==> src/rtl/delay_align_ctrl.sv <==
// Calibration sequencer: sweeps the four delay_change settings, scores each by the sum of
// |ref_sig - dly_sig| over 2^LOG2_N enabled samples, and locks onto the lowest-error setting.
module delay_align_ctrl #(
    parameter int LOG2_N = 4,
    parameter int SETTLE = 4
) (
    input  logic                     sys_clk,
    input  logic                     reset,
    input  logic                     sam_clk_en,
    input  logic                     start,
    input  logic signed [17:0]       ref_sig,
    input  logic signed [17:0]       dly_sig,
    output logic [1:0]               delay_change,
    output logic                     busy,
    output logic                     done,
    output logic [18+LOG2_N-1:0]     best_metric,
    output logic [2:0]               o_dbg_state
);

    localparam int ACC_W = 18 + LOG2_N;

    typedef enum logic [2:0] {
        S_IDLE    = 3'd0,
        S_SETTLE  = 3'd1,
        S_ACCUM   = 3'd2,
        S_COMPARE = 3'd3,
        S_DONE    = 3'd4
    } state_t;

    state_t              r_state;
    logic [1:0]          r_d;
    logic [1:0]          r_best_idx;
    logic [3:0]          r_settle_cnt;
    logic [LOG2_N-1:0]   r_acc_cnt;
    logic [ACC_W-1:0]    r_acc;
    logic [ACC_W-1:0]    r_best;

    logic signed [18:0]  w_diff;
    logic signed [18:0]  w_neg;
    logic [17:0]         w_abs;
    logic                w_better;
    logic                w_settle_last;
    logic                w_acc_last;

    // 19-bit difference cannot overflow; its magnitude always fits in 18 bits (max 262143).
    assign w_diff        = {ref_sig[17], ref_sig} - {dly_sig[17], dly_sig};
    assign w_neg         = -w_diff;
    assign w_abs         = w_diff[18] ? w_neg[17:0] : w_diff[17:0];
    assign w_better      = (r_acc < r_best);
    assign w_settle_last = (r_settle_cnt == 4'(SETTLE - 1));
    assign w_acc_last    = &r_acc_cnt;
    assign o_dbg_state   = r_state;

    always_ff @(posedge sys_clk or posedge reset) begin
        if (reset) begin
            r_state      <= S_IDLE;
            r_d          <= 2'd0;
            r_best_idx   <= 2'd0;
            r_settle_cnt <= 4'd0;
            r_acc_cnt    <= '0;
            r_acc        <= '0;
            r_best       <= '0;
            delay_change <= 2'd0;
            busy         <= 1'b0;
            done         <= 1'b0;
            best_metric  <= '0;
        end else begin
            case (r_state)
                S_IDLE: begin
                    if (start) begin
                        r_state      <= S_SETTLE;
                        r_d          <= 2'd0;
                        delay_change <= 2'd0;
                        r_settle_cnt <= 4'd0;
                        r_acc_cnt    <= '0;
                        r_acc        <= '0;
                        r_best       <= '1;
                        r_best_idx   <= 2'd0;
                        busy         <= 1'b1;
                    end
                end
                S_SETTLE: begin
                    if (sam_clk_en) begin
                        r_settle_cnt <= r_settle_cnt + 4'd1;
                        if (w_settle_last) begin
                            r_state <= S_ACCUM;
                        end
                    end
                end
                S_ACCUM: begin
                    if (sam_clk_en) begin
                        r_acc     <= r_acc + ACC_W'(w_abs);
                        r_acc_cnt <= r_acc_cnt + 1'b1;
                        if (w_acc_last) begin
                            r_state <= S_COMPARE;
                        end
                    end
                end
                S_COMPARE: begin
                    // Strict compare: on a tie the earlier (smaller) delay wins.
                    if (w_better) begin
                        r_best     <= r_acc;
                        r_best_idx <= r_d;
                    end
                    if (r_d != 2'd3) begin
                        r_d          <= r_d + 2'd1;
                        delay_change <= r_d + 2'd1;
                        r_acc        <= '0;
                        r_acc_cnt    <= '0;
                        r_settle_cnt <= 4'd0;
                        r_state      <= S_SETTLE;
                    end else begin
                        // Commit on entry to DONE so results are valid while done is high.
                        delay_change <= w_better ? r_d : r_best_idx;
                        best_metric  <= w_better ? r_acc : r_best;
                        done         <= 1'b1;
                        r_state      <= S_DONE;
                    end
                end
                S_DONE: begin
                    done    <= 1'b0;
                    busy    <= 1'b0;
                    r_state <= S_IDLE;
                end
                default: begin
                    r_state <= S_IDLE;
                    busy    <= 1'b0;
                    done    <= 1'b0;
                end
            endcase
        end
    end

endmodule

==> config.mk <==
export PLATFORM = ihp-sg13g2
export DESIGN_NAME = delay_align_ctrl
export DESIGN_NICKNAME = d
export VERILOG_FILES = /design/src/rtl/delay_align_ctrl.sv
export SDC_FILE = /design/constraint.sdc
export NUM_CORES = 1
export LEC_CHECK = 0
export BUFFER_PORTS_ARGS = -buffer_cell sg13g2_buf_2
export CAP_MARGIN = 20
export CORE_MARGIN = 18
export CORE_UTILIZATION = 63
export CTS_CLUSTER_SIZE = 4
export DETAILED_ROUTE_END_ITERATION = 10
export PLACE_DENSITY = 0.84
export SETUP_SLACK_MARGIN = 0.15
export SYNTH_ARGS = -nofsm -noshare
export SYNTH_HDL_FRONTEND = slang
export SYNTH_SLANG_ARGS = --single-unit
export TNS_END_PERCENT = 5
==> constraint.sdc <==
create_clock -name sys_clk -period 10.2 [get_ports sys_clk]
set_input_delay 2.55 -clock sys_clk [delete_from_list [all_inputs] [get_ports sys_clk]]
set_output_delay 2.55 -clock sys_clk [all_outputs]
set_load 0.05 [all_outputs]
======== After elaboration in Yosys (flattened, before gate mapping) ========
Index checks and enable logic that the tools add are counted.
Widths: inputs -> output; s select.
word-level totals
  bits in registers ....................... 85
  input port bits ......................... 40
  output and inout bits ................... 29
  word-level logic and storage cells ...... 80
operators by class
  $add $sub $neg .......................... 6
  order comparisons ....................... 1
  equal/unequal tests ..................... 12
  muxes and demuxes ....................... 32
  bitwise operators ....................... 3
  reductions and logical operators ........ 15
operator list
  operator             count
  $mux 22              5
  $pmux 22 s3          1
  $pmux 22 s2          1
  $pmux 4 s3           2
  $add 22x18->22       1
  $lt 22x22->1         1
  $sub 18x18->19       1
  $mux 18              1
  $mux 3               6
  $neg 18->18          1
  $mux 4               4
  $ne 2x2->1 const B   8
  $pmux 2 s2           3
  $pmux 3 s4           1
  $reduce_and 4->1     3
  $add 4x1->4 const B  2
  $mux 2               4
  $reduce_and 2->1     4
  $eq 3x2->1 const B   2
  $reduce_bool 3->1    2
  $reduce_or 3->1      2
  $reduce_and 5->1     1
  $eq 4x2->1 const B   1
  $pmux 1 s2           2
  other kinds (7)      10

======== Depth between registers and ports, before layout ========
Gate-level depths: netlist of the first run.
  depth in word-level cells ............... 6
  depth in mapped cells ................... 24
  gate-level depth less buffers ........... 19

======== Least setup slack after synthesis of the first run ========
Ideal clock, no wire load.
  kind .................................... input to register
  from .................................... in dly_sig[14]
  to ...................................... reg r_acc[21]
  library setup time ...................... 0.126 ns
  arrival ................................. 5.636 ns
  required time ........................... 10.074 ns
  path slack .............................. 4.438 ns
  stages on the path ...................... 23
  path buffers ............................ 4
  path through ............................ buf_2 -> xor2_1 -> nor4_2 -> nand4_1 -> nor4_2 -> a221oi_1 -> buf_4 -> a221oi_1 -> nor4_2 -> a221oi_1 -> nor4_1 -> or4_1 -> buf_4 -> a221oi_1 -> nor4_1 -> nor4_2 -> o21ai_1 -> a221oi_1 -> buf_2 -> a221oi_1 -> o21ai_1 -> or4_1 -> nand3_1
on the way
  word-level cells in the longest chain between the ends .. 6
RTL lines
  what                  line  text
  start, declared       12    input logic signed [17:0] dly_sig,
  $sub 18x18->19 *      46    assign w_diff = {ref_sig[17], ref_sig} - {dly_sig[17], dly_sig};
  $neg 18->18           47    assign w_neg = -w_diff;
  $mux 18 *             48    assign w_abs = w_diff[18] ? w_neg[17:0] : w_diff[17:0];
  $add 22x18->22 *      92    r_acc <= r_acc + ACC_W'(w_abs);
  $mux 22 *             91    if (sam_clk_en) begin
  $pmux 22 s3 *         68    case (r_state)
  end signal, assigned  92
  end, declared         35    logic [ACC_W-1:0] r_acc;
Every way passes the cells marked *; elsewhere a longest branch is shown, timed or not. The select of a mux whose other input is x is not followed.
A chain may end at the register's enable or synchronous reset.

======== Worst setup path in the final report of the first run ========
  from .................................... in dly_sig[13]
  to ...................................... reg r_acc[20]
The elaborated chain is that of the path after synthesis.

==> qor.txt, run 1 <==
===============================================================================
R2R setup slack ..................................................      6.95 ns
Fill cell count ..................................................         1075
Max rail drop VDD ................................................   0.003814 V
Period utilization ...............................................       61.02%
Average footprint of a synthesized cell ..........................  12.62 sq um
Final WL .........................................................     25460 um
Setup repair after global routing missed its margin ..............        false
Reg2Reg Launch Point .............................................     r_acc[1]
Source of the critical timing path ...............................  dly_sig[13]
Post-synth net total .............................................         1083
Worst-Skew Late Latency ..........................................      0.29 ns
Number of max-fanout violations in the final report ..............            1
Routed length on Metal3 ..........................................     11390 um
Number of global-route vias before repair ........................         7052
Antenna diode count ..............................................            0
Port-buffer cells ................................................           68
I/O pins .........................................................           69
Die span in x ....................................................     180.6 um
Critical Path Fanout Max .........................................            6
Part of the Yosys area used for sequential elements ..............       31.63%
Total power ......................................................     1.406 mW
Number of hold violations in the final report ....................            0
Area growth from synthesis to final layout .......................       9.260%
Area of combinational cells with multiple inputs .................   7954 sq um
Category of the critical setup timing path ....................... primary input to flip-flop
CP Capture Point .................................................    r_acc[20]
Category of the worst setup path launch point .................... primary input
Cell row count ...................................................           38
Clock Root Buffer ................................................ sg13g2_buf_8
TritonRoute pass-1 iters .........................................            4
Number of well-tap cells placed ..................................            0
TritonCTS sink count .............................................           85
Fraction of layout cells with a size suffix above 1 ..............       8.140%
Most common flop cell mapped by yosys ............................ sg13g2_dfrbpq_1
Count of distinct cell types in the synthesized netlist ..........           32
Remaining global-route overflow ..................................            0
Data required time of the worst path .............................     10.36 ns
Die footprint ....................................................  32610 sq um
Data arrival time of the worst path ..............................      6.39 ns
Effective utilization at floorplan ...............................       63.66%
Worst slew slack as a fraction of its limit ......................       75.90%
Outcome .......................................................... finished with violations
Metal2 WL ........................................................     12900 um
HP Class ......................................................... flip-flop to flip-flop
Leak .............................................................     464.9 nW
First-iteration detailed-routing DRC count .......................          490
Vertical extent of the die .......................................     180.6 um
Cell area after technology mapping ...............................  13170 sq um
CTS buffer count .................................................           17
Post-CTS setup buffers ...........................................            0
Setup Skew .......................................................  0.005675 ns
Min cycle time layout ............................................     6.224 ns
Area of the core .................................................  20680 sq um
ANT nets after route .............................................            0
Number of register bits inferred by synthesis ....................           85
Total power divided by cell area ................................. 97.70 nW/um^2
Syn. warnings ....................................................            1
Actual slew at the worst max-slew pin ............................    0.6042 ns
Routability cong. ................................................       0.5130
Average via count per standard cell ..............................        6.570
Via count ........................................................         7345
Reg2reg end ......................................................    r_acc[14]
Worst hold-check slack ...........................................    0.2893 ns
Initial antenna violation count ..................................            0
Max Freq .........................................................   0.1607 GHz
Flip-flop and latch area .........................................   4164 sq um
Synthesized instance count .......................................         1043
Dpl cells ........................................................         1090
PostCTS Resize Cnt ...............................................            0
Detailed Place HPWL ..............................................     20000 um
TritonCTS clock tree .............................................         done
Wire length on Metal4 ............................................      1161 um
Violations in the final reports .................................. fanout limit
Nets .............................................................         1149
Number of non-filler instances in the completed layout ...........         1118
GRT Total Usage ..................................................       10.37%
Number of cells traversed by the worst register-to-register path .           16
Total of max-cap violations ......................................            0
CP endpoint kind .................................................    flip-flop
Maximum number of pins on one net before global-route repair .....           17
WL per Instance ..................................................     22.77 um
Deepest clock path buffer count ..................................            2
CTS HTree Levels .................................................            4
Post-CTS Hold Fix Bufs ...........................................            0
Global-route wire length before repair ...........................     41990 um
Clock transition at the registers of the reported paths ..........      0.03 ns
Sum Neg Setup Slack ..............................................         0 ns
Setup violators final ............................................            0
# DRC ............................................................            0
Max-slew violations ..............................................            0
===============================================================================
[final cells by class]
cell class | instances | share of cell area [%]
inverter | 72 | 2.724
multi-input combinational | 803 | 55.29
timing repair buffer | 130 | 7.416
sequential | 85 | 28.94
clock buffer | 17 | 5.209
clock inverter | 11 | 0.4162
[Yosys cell counts (4+ instances only)]
cell / number / area (sq um)
sg13g2_nand3b_1: 7 / 88.91
sg13g2_and4_1: 5 / 72.58
sg13g2_nand3_1: 36 / 326.6
sg13g2_nand4_1: 8 / 87.09
sg13g2_buf_1: 70 / 508.0
sg13g2_or2_1: 11 / 99.79
sg13g2_buf_2: 9 / 81.65
sg13g2_dfrbpq_1: 85 / 4164
sg13g2_nor2b_1: 32 / 290.3
sg13g2_and3_1: 7 / 88.91
sg13g2_nand2b_1: 31 / 281.2
sg13g2_a22oi_1: 52 / 564.1
sg13g2_a21oi_1: 63 / 571.5
sg13g2_and2_1: 17 / 154.2
sg13g2_nor2_1: 110 / 798.3
sg13g2_xor2_1: 23 / 333.8
sg13g2_or3_1: 7 / 88.91
sg13g2_a21o_1: 33 / 419.1
sg13g2_a221oi_1: 32 / 464.5
sg13g2_o21ai_1: 107 / 970.7
sg13g2_nor4_2: 4 / 87.09
sg13g2_inv_1: 72 / 391.9
sg13g2_nand2_1: 104 / 754.8
sg13g2_xnor2_1: 30 / 435.5
sg13g2_nor3_1: 47 / 426.4
sg13g2_nor4_1: 14 / 152.4
sg13g2_mux2_1: 18 / 326.6
[critical path: stages]
cell             delay, ns
sg13g2_buf_2          0.08
sg13g2_nor2b_1        0.15
sg13g2_nor3_1         0.08
sg13g2_nor3_1         0.24
sg13g2_nor4_1         0.10
sg13g2_nor3_1         0.33
sg13g2_buf_1          0.20
sg13g2_nand3_1        0.10
sg13g2_xnor2_1        0.20
sg13g2_a221oi_1       0.28
sg13g2_nor4_1         0.11
sg13g2_or4_1          0.28
sg13g2_a221oi_1       0.24
sg13g2_nor4_1         0.14
sg13g2_nor4_2         0.23
sg13g2_o21ai_1        0.12
sg13g2_a221oi_1       0.31
sg13g2_a221oi_1       0.19
sg13g2_o21ai_1        0.24
sg13g2_a21oi_1        0.13
sg13g2_o21ai_1        0.09
[metrics by stage]
stage                     worst slack, ns  instance area, sq um  utilization (%)
after floorplan                     4.438                 13170                -
after global placement              3.950                 13580            65.64
after detailed placement            3.798                 13580            65.64
after CTS                           4.051                 14390            69.55
after global routing                3.563                 14390            69.55
final                               3.976                 14390            69.55
[worst min-delay path by stage]
stage                     cells past startpoint       start  slack [ns]         endpoint
after floorplan                               2  r_best[14]        0.28  best_metric[14]
after global placement                        2        busy        0.28             busy
after detailed placement                      2        busy        0.28             busy
after CTS                                     2        busy        0.29             busy
after global routing                          2        done        0.32             done
final                                         2        busy        0.29             busy
[power by group]
part	switching [mW]	internal, mW	total, mW
combinational	0.277	0.156	0.432
sequential	0.0456	0.584	0.629
clock	0.106	0.238	0.344
total	0.428	0.977	1.41
[per-layer routing]
metal / global-route usage, % / share of wire (%)
Metal5: 0 / 0.051
Metal4: 0.02744 / 4.6
Metal3: 16.49 / 45
Metal2: 26.10 / 51
[flip-flops by register name, indices dropped and copies added, names as in the netlist]
register / flops
best_metric: 22
r_acc: 22
r_best: 22
r_acc_cnt: 4
r_settle_cnt: 4
o_dbg_state: 3
delay_change: 2
r_best_idx: 2
r_d: 2
busy: 1
done: 1
[cell usage in the layout, fill, tap and decap left out, drive strengths merged, types with 31 or more instances in the layout]
master and instances:
buf 147, nor2 111, o21ai 107, nand2 104, dfrbpq 85, inv 83
a21oi 64, a22oi 52, nor3 47, nand3 36, a21o 33, nor2b 32
a221oi 32, nand2b 31
[cells by family (layout without fill, tap and decap cells)]
group / count (synthesis) / in the layout / synth area share, %
AO/OA/AOI/OAI: 288 / 288 / 22.82
buffers and inverters: 155 / 230 / 7.966
multiplexers: 18 / 18 / 2.481
XOR/XNOR: 53 / 53 / 5.844
AND/OR/NAND/NOR: 444 / 444 / 29.26
flip-flops: 85 / 85 / 31.63
No activity file was read; power rests on OpenSTA's default activity.
==> run 2: changes to the inputs <==
--- a/config.mk
+++ b/config.mk
@@ -8,10 +8,10 @@
 export BUFFER_PORTS_ARGS = -buffer_cell sg13g2_buf_2
 export CAP_MARGIN = 20
 export CORE_MARGIN = 18
-export CORE_UTILIZATION = 63
+export CORE_UTILIZATION = 62
 export CTS_CLUSTER_SIZE = 4
 export DETAILED_ROUTE_END_ITERATION = 10
-export PLACE_DENSITY = 0.84
+export PLACE_DENSITY = 0.83
 export SETUP_SLACK_MARGIN = 0.15
 export SYNTH_ARGS = -nofsm -noshare
 export SYNTH_HDL_FRONTEND = slang
==> constraint.sdc (replaced) <==
create_clock -name sys_clk -period 5.85 [get_ports sys_clk]
set_input_delay 1.4625 -clock sys_clk [delete_from_list [all_inputs] [get_ports sys_clk]]
set_output_delay 1.4625 -clock sys_clk [all_outputs]
set_load 0.05 [all_outputs]
==> run 2 against run 1 <==
- the run still ends with fanout limit unresolved
- first-iteration DRC count is 0.82% lower
- non-clock buffer count is 1 higher
- power is 74% higher
- largest power group unchanged
- clock power is 74% higher
- combinational power is 74% higher
- final area hardly changed
- critical path depth stayed put
- setup slack worse by 3.4 ns
- sequential power is 75% higher
- worst hold slack better by 0.0046 ns
- sequential cell count stayed put
- die area is 1.3% higher
==> qor.txt, run 2 (synthesized netlist as in run 1, its figures left out) <==
========================================================================================
Global-route wire length before repair ....................................     41960 um   about the same
Via count .................................................................         7308   -0.50%
Most common cell on crit path ............................................. sg13g2_a221oi_1
First-iteration detailed-routing DRC count ................................          486   -0.82%
Deepest clock path buffer count ...........................................            2   unchanged
TritonRoute pass-1 iters ..................................................            4   unchanged
Min cycle time layout .....................................................     5.273 ns
Routed length on Metal3 ...................................................     11570 um   +1.6%
Die span in x .............................................................     181.7 um   +0.64%
Data arrival time of the worst path .......................................      5.43 ns   -0.96 ns
Metal2 global-route usage .................................................       25.31%   -0.78 points
Worst stage delay on the critical path ....................................      0.36 ns   +0.03 ns
Largest registers ......................................................... best_metric: 22 flops, r_acc: 22 flops, r_best: 22 flops
Clock transition at the registers of the reported paths ...................      0.03 ns   about the same
Routability cong. .........................................................       0.4962   -3.3%
Metal2 WL .................................................................     12450 um   -3.5%
Hold Startpoint ...........................................................         busy
Detailed Place HPWL .......................................................     20110 um   +0.56%
Fill cell count ...........................................................         1070   -0.47%
Fraction of layout cells with a size suffix above 1 .......................       8.132%   about the same
Max Freq ..................................................................   0.1897 GHz
Actual slew at the worst max-slew pin .....................................    0.4545 ns   -0.1496 ns
Sum Neg Setup Slack .......................................................         0 ns   unchanged
HP Class .................................................................. flip-flop to flip-flop
Total of max-cap violations ...............................................            0   unchanged
Worst slew slack as a fraction of its limit ...............................       81.87%   +6.0 points
Outcome ................................................................... finished with violations
Leak ......................................................................     483.6 nW   +4.0%
Setup repair after global routing missed its margin .......................        false
WL per Instance ...........................................................     22.52 um   -1.1%
Metal4 GRT Util ...........................................................      0.2044%   +0.18 points
Port-buffer cells .........................................................           68   unchanged
Category of the worst setup path launch point ............................. primary input
Area of the core ..........................................................  20890 sq um   +1.0%
CP endpoint kind ..........................................................    flip-flop
Max-slew violations .......................................................            0   unchanged
Max rail drop VDD .........................................................   0.003064 V   -20%
Fraction of Metal3 tracks used by global routing ..........................       17.02%   +0.53 points
Average via count per standard cell .......................................        6.531   -0.59%
R2R setup slack ...........................................................      2.47 ns   -4.48 ns
Most frequent standard cell in the layout excluding fill and tap cells .... sg13g2_nor2_1
Reg2reg end ...............................................................    r_best[6]
Most congested layer reported by global routing ...........................       Metal2
GRT Total Usage ...........................................................       10.39%   +0.021 points
Maximum number of pins on one net before global-route repair ..............           17   unchanged
Area growth from synthesis to final layout ................................       9.315%   about the same
Antenna diode count .......................................................            0   unchanged
Number of max-fanout violations in the final report .......................            1   unchanged
Post-Route Utilization ....................................................       68.90%   -0.65 points
Most used cells in the layout excluding fill and tap cells ................ sg13g2_nor2_1, sg13g2_o21ai_1, sg13g2_nand2_1, sg13g2_dfrbpq_1, sg13g2_inv_1
Area of combinational cells with multiple inputs ..........................   7954 sq um   unchanged
PostCTS Resize Cnt ........................................................            0   unchanged
Cell depth of the worst hold path .........................................            2   unchanged
Critical Path Fanout Max ..................................................            6   unchanged
Setup Skew ................................................................  0.005445 ns   -0.0002305 ns
Cell row count ............................................................           38   unchanged
Cell chain of the critical path ........................................... buf_2, nor2b_1, a21oi_1, o21ai_1, nor2_1, a221oi_1, buf_1, nand3_1, xnor2_1, a221oi_1, nor4_1, or4_1, a221oi_1, nor4_1, nor4_2, o21ai_1, a221oi_1, a221oi_1, o21ai_1, a21oi_1, o21ai_1
Post-CTS Hold Fix Bufs ....................................................            0   unchanged
CTS buffer count ..........................................................           17   unchanged
Reg2Reg Launch Point ......................................................     r_acc[2]
Initial antenna violation count ...........................................            0   unchanged
CTS HTree Levels ..........................................................            4   unchanged
TritonCTS sink count ......................................................           85   unchanged
Cell with the largest stage delay on the worst path ....................... sg13g2_a221oi_1
Post-CTS setup buffers ....................................................            0   unchanged
Setup violators final .....................................................            0   unchanged
Category of cells accounting for the largest share of critical-path delay . compound AO/OA/AOI/OAI gates
Count of buffer and inverter cells on the critical path ...................            2   unchanged
Remaining global-route overflow ...........................................            0   unchanged
Total power divided by cell area .......................................... 169.8 nW/um^2   +74%
Flip-flop and latch area ..................................................   4164 sq um   unchanged
Category of the critical setup timing path ................................ primary input to flip-flop
# DRC .....................................................................            0   unchanged
I/O pins ..................................................................           69   unchanged
Number of well-tap cells placed ...........................................            0   unchanged
Effective utilization at floorplan ........................................       63.03%   -0.63 points
ANT nets after route ......................................................            0   unchanged
Final WL ..................................................................     25200 um   -1.0%
Data required time of the worst path ......................................      6.01 ns   -4.35 ns
Worst-Skew Late Latency ...................................................      0.30 ns   about the same
Number of global-route vias before repair .................................         7134   +1.2%
Die footprint .............................................................  33030 sq um   +1.3%
Vertical extent of the die ................................................     181.7 um   +0.64%
TritonCTS clock tree ......................................................         done
Min-Delay Endpoint ........................................................         busy
Nets ......................................................................         1150   +0.087%
Violations in the final reports ........................................... fanout limit
Number of hold violations in the final report .............................            0   unchanged
Clock Root Buffer ......................................................... sg13g2_buf_8
Number of cells traversed by the worst register-to-register path ..........           22   +6
Period utilization ........................................................       90.13%
Wire length on Metal4 .....................................................      1148 um   -1.1%
========================================================================================
-- run 2: cell count changes in the layout (fill, tap and decap cells not counted) --
cell	previous run	this run
sg13g2_buf_1	62	63
-- run 2: worst max-delay path by stage --
stage | from | end | slack, ns | depth (start not counted)
floorplan | dly_sig[14] | r_acc[21] | 1.18 | 23
global placement | dly_sig[16] | r_acc[20] | 0.66 | 21
detailed placement | dly_sig[16] | r_acc[20] | 0.40 | 21
CTS | dly_sig[16] | r_acc[20] | 0.68 | 21
global route | dly_sig[16] | r_acc[20] | 0.22 | 21
finish | dly_sig[16] | r_acc[20] | 0.58 | 21
-- run 2: report_power, final --
| group | switching (mW) | internal, mW | total [mW] |
|---|---|---|---|
| clock | 0.182 | 0.414 | 0.597 |
| combinational | 0.481 | 0.271 | 0.752 |
| sequential | 0.0775 | 1.02 | 1.10 |
-- run 2: per-stage QoR --
stage	power (mW)	std cells	setup slack, ns	instance area [sq um]	hold slack [ns]
after floorplan	1.663	1043	1.175	13170	0.2818
after global placement	1.829	1091	0.6640	13580	0.2826
after detailed placement	1.848	1091	0.3998	13580	0.2898
after CTS	2.451	1119	0.6833	14390	0.2978
after global routing	2.574	1119	0.2165	14390	0.3090
final	2.444	1119	0.5775	14390	0.2939
-- run 2: area by class of cell --
| type | instances | area share [%] |
|---|---|---|
| Multi-Input combinational cell | 803 | 55.26 |
| Sequential cell | 85 | 28.93 |
| Timing Repair Buffer | 131 | 7.462 |
| Clock buffer | 17 | 5.206 |
| Inverter | 72 | 2.723 |
| Clock inverter | 11 | 0.4160 |
-- run 2: tightest hold or removal path, stage by stage (launching register included) --
cell and delay [ns]:
sg13g2_dfrbpq_1 0.17, sg13g2_inv_1 0.04, sg13g2_a21oi_1 0.05
-- run 2: per-layer routing --
layer	vias up	part of all wire, %
Metal5	-	0.13
Metal2	3260	49
Metal3	219	46
Metal4	4	4.6
Metal1	3825	-
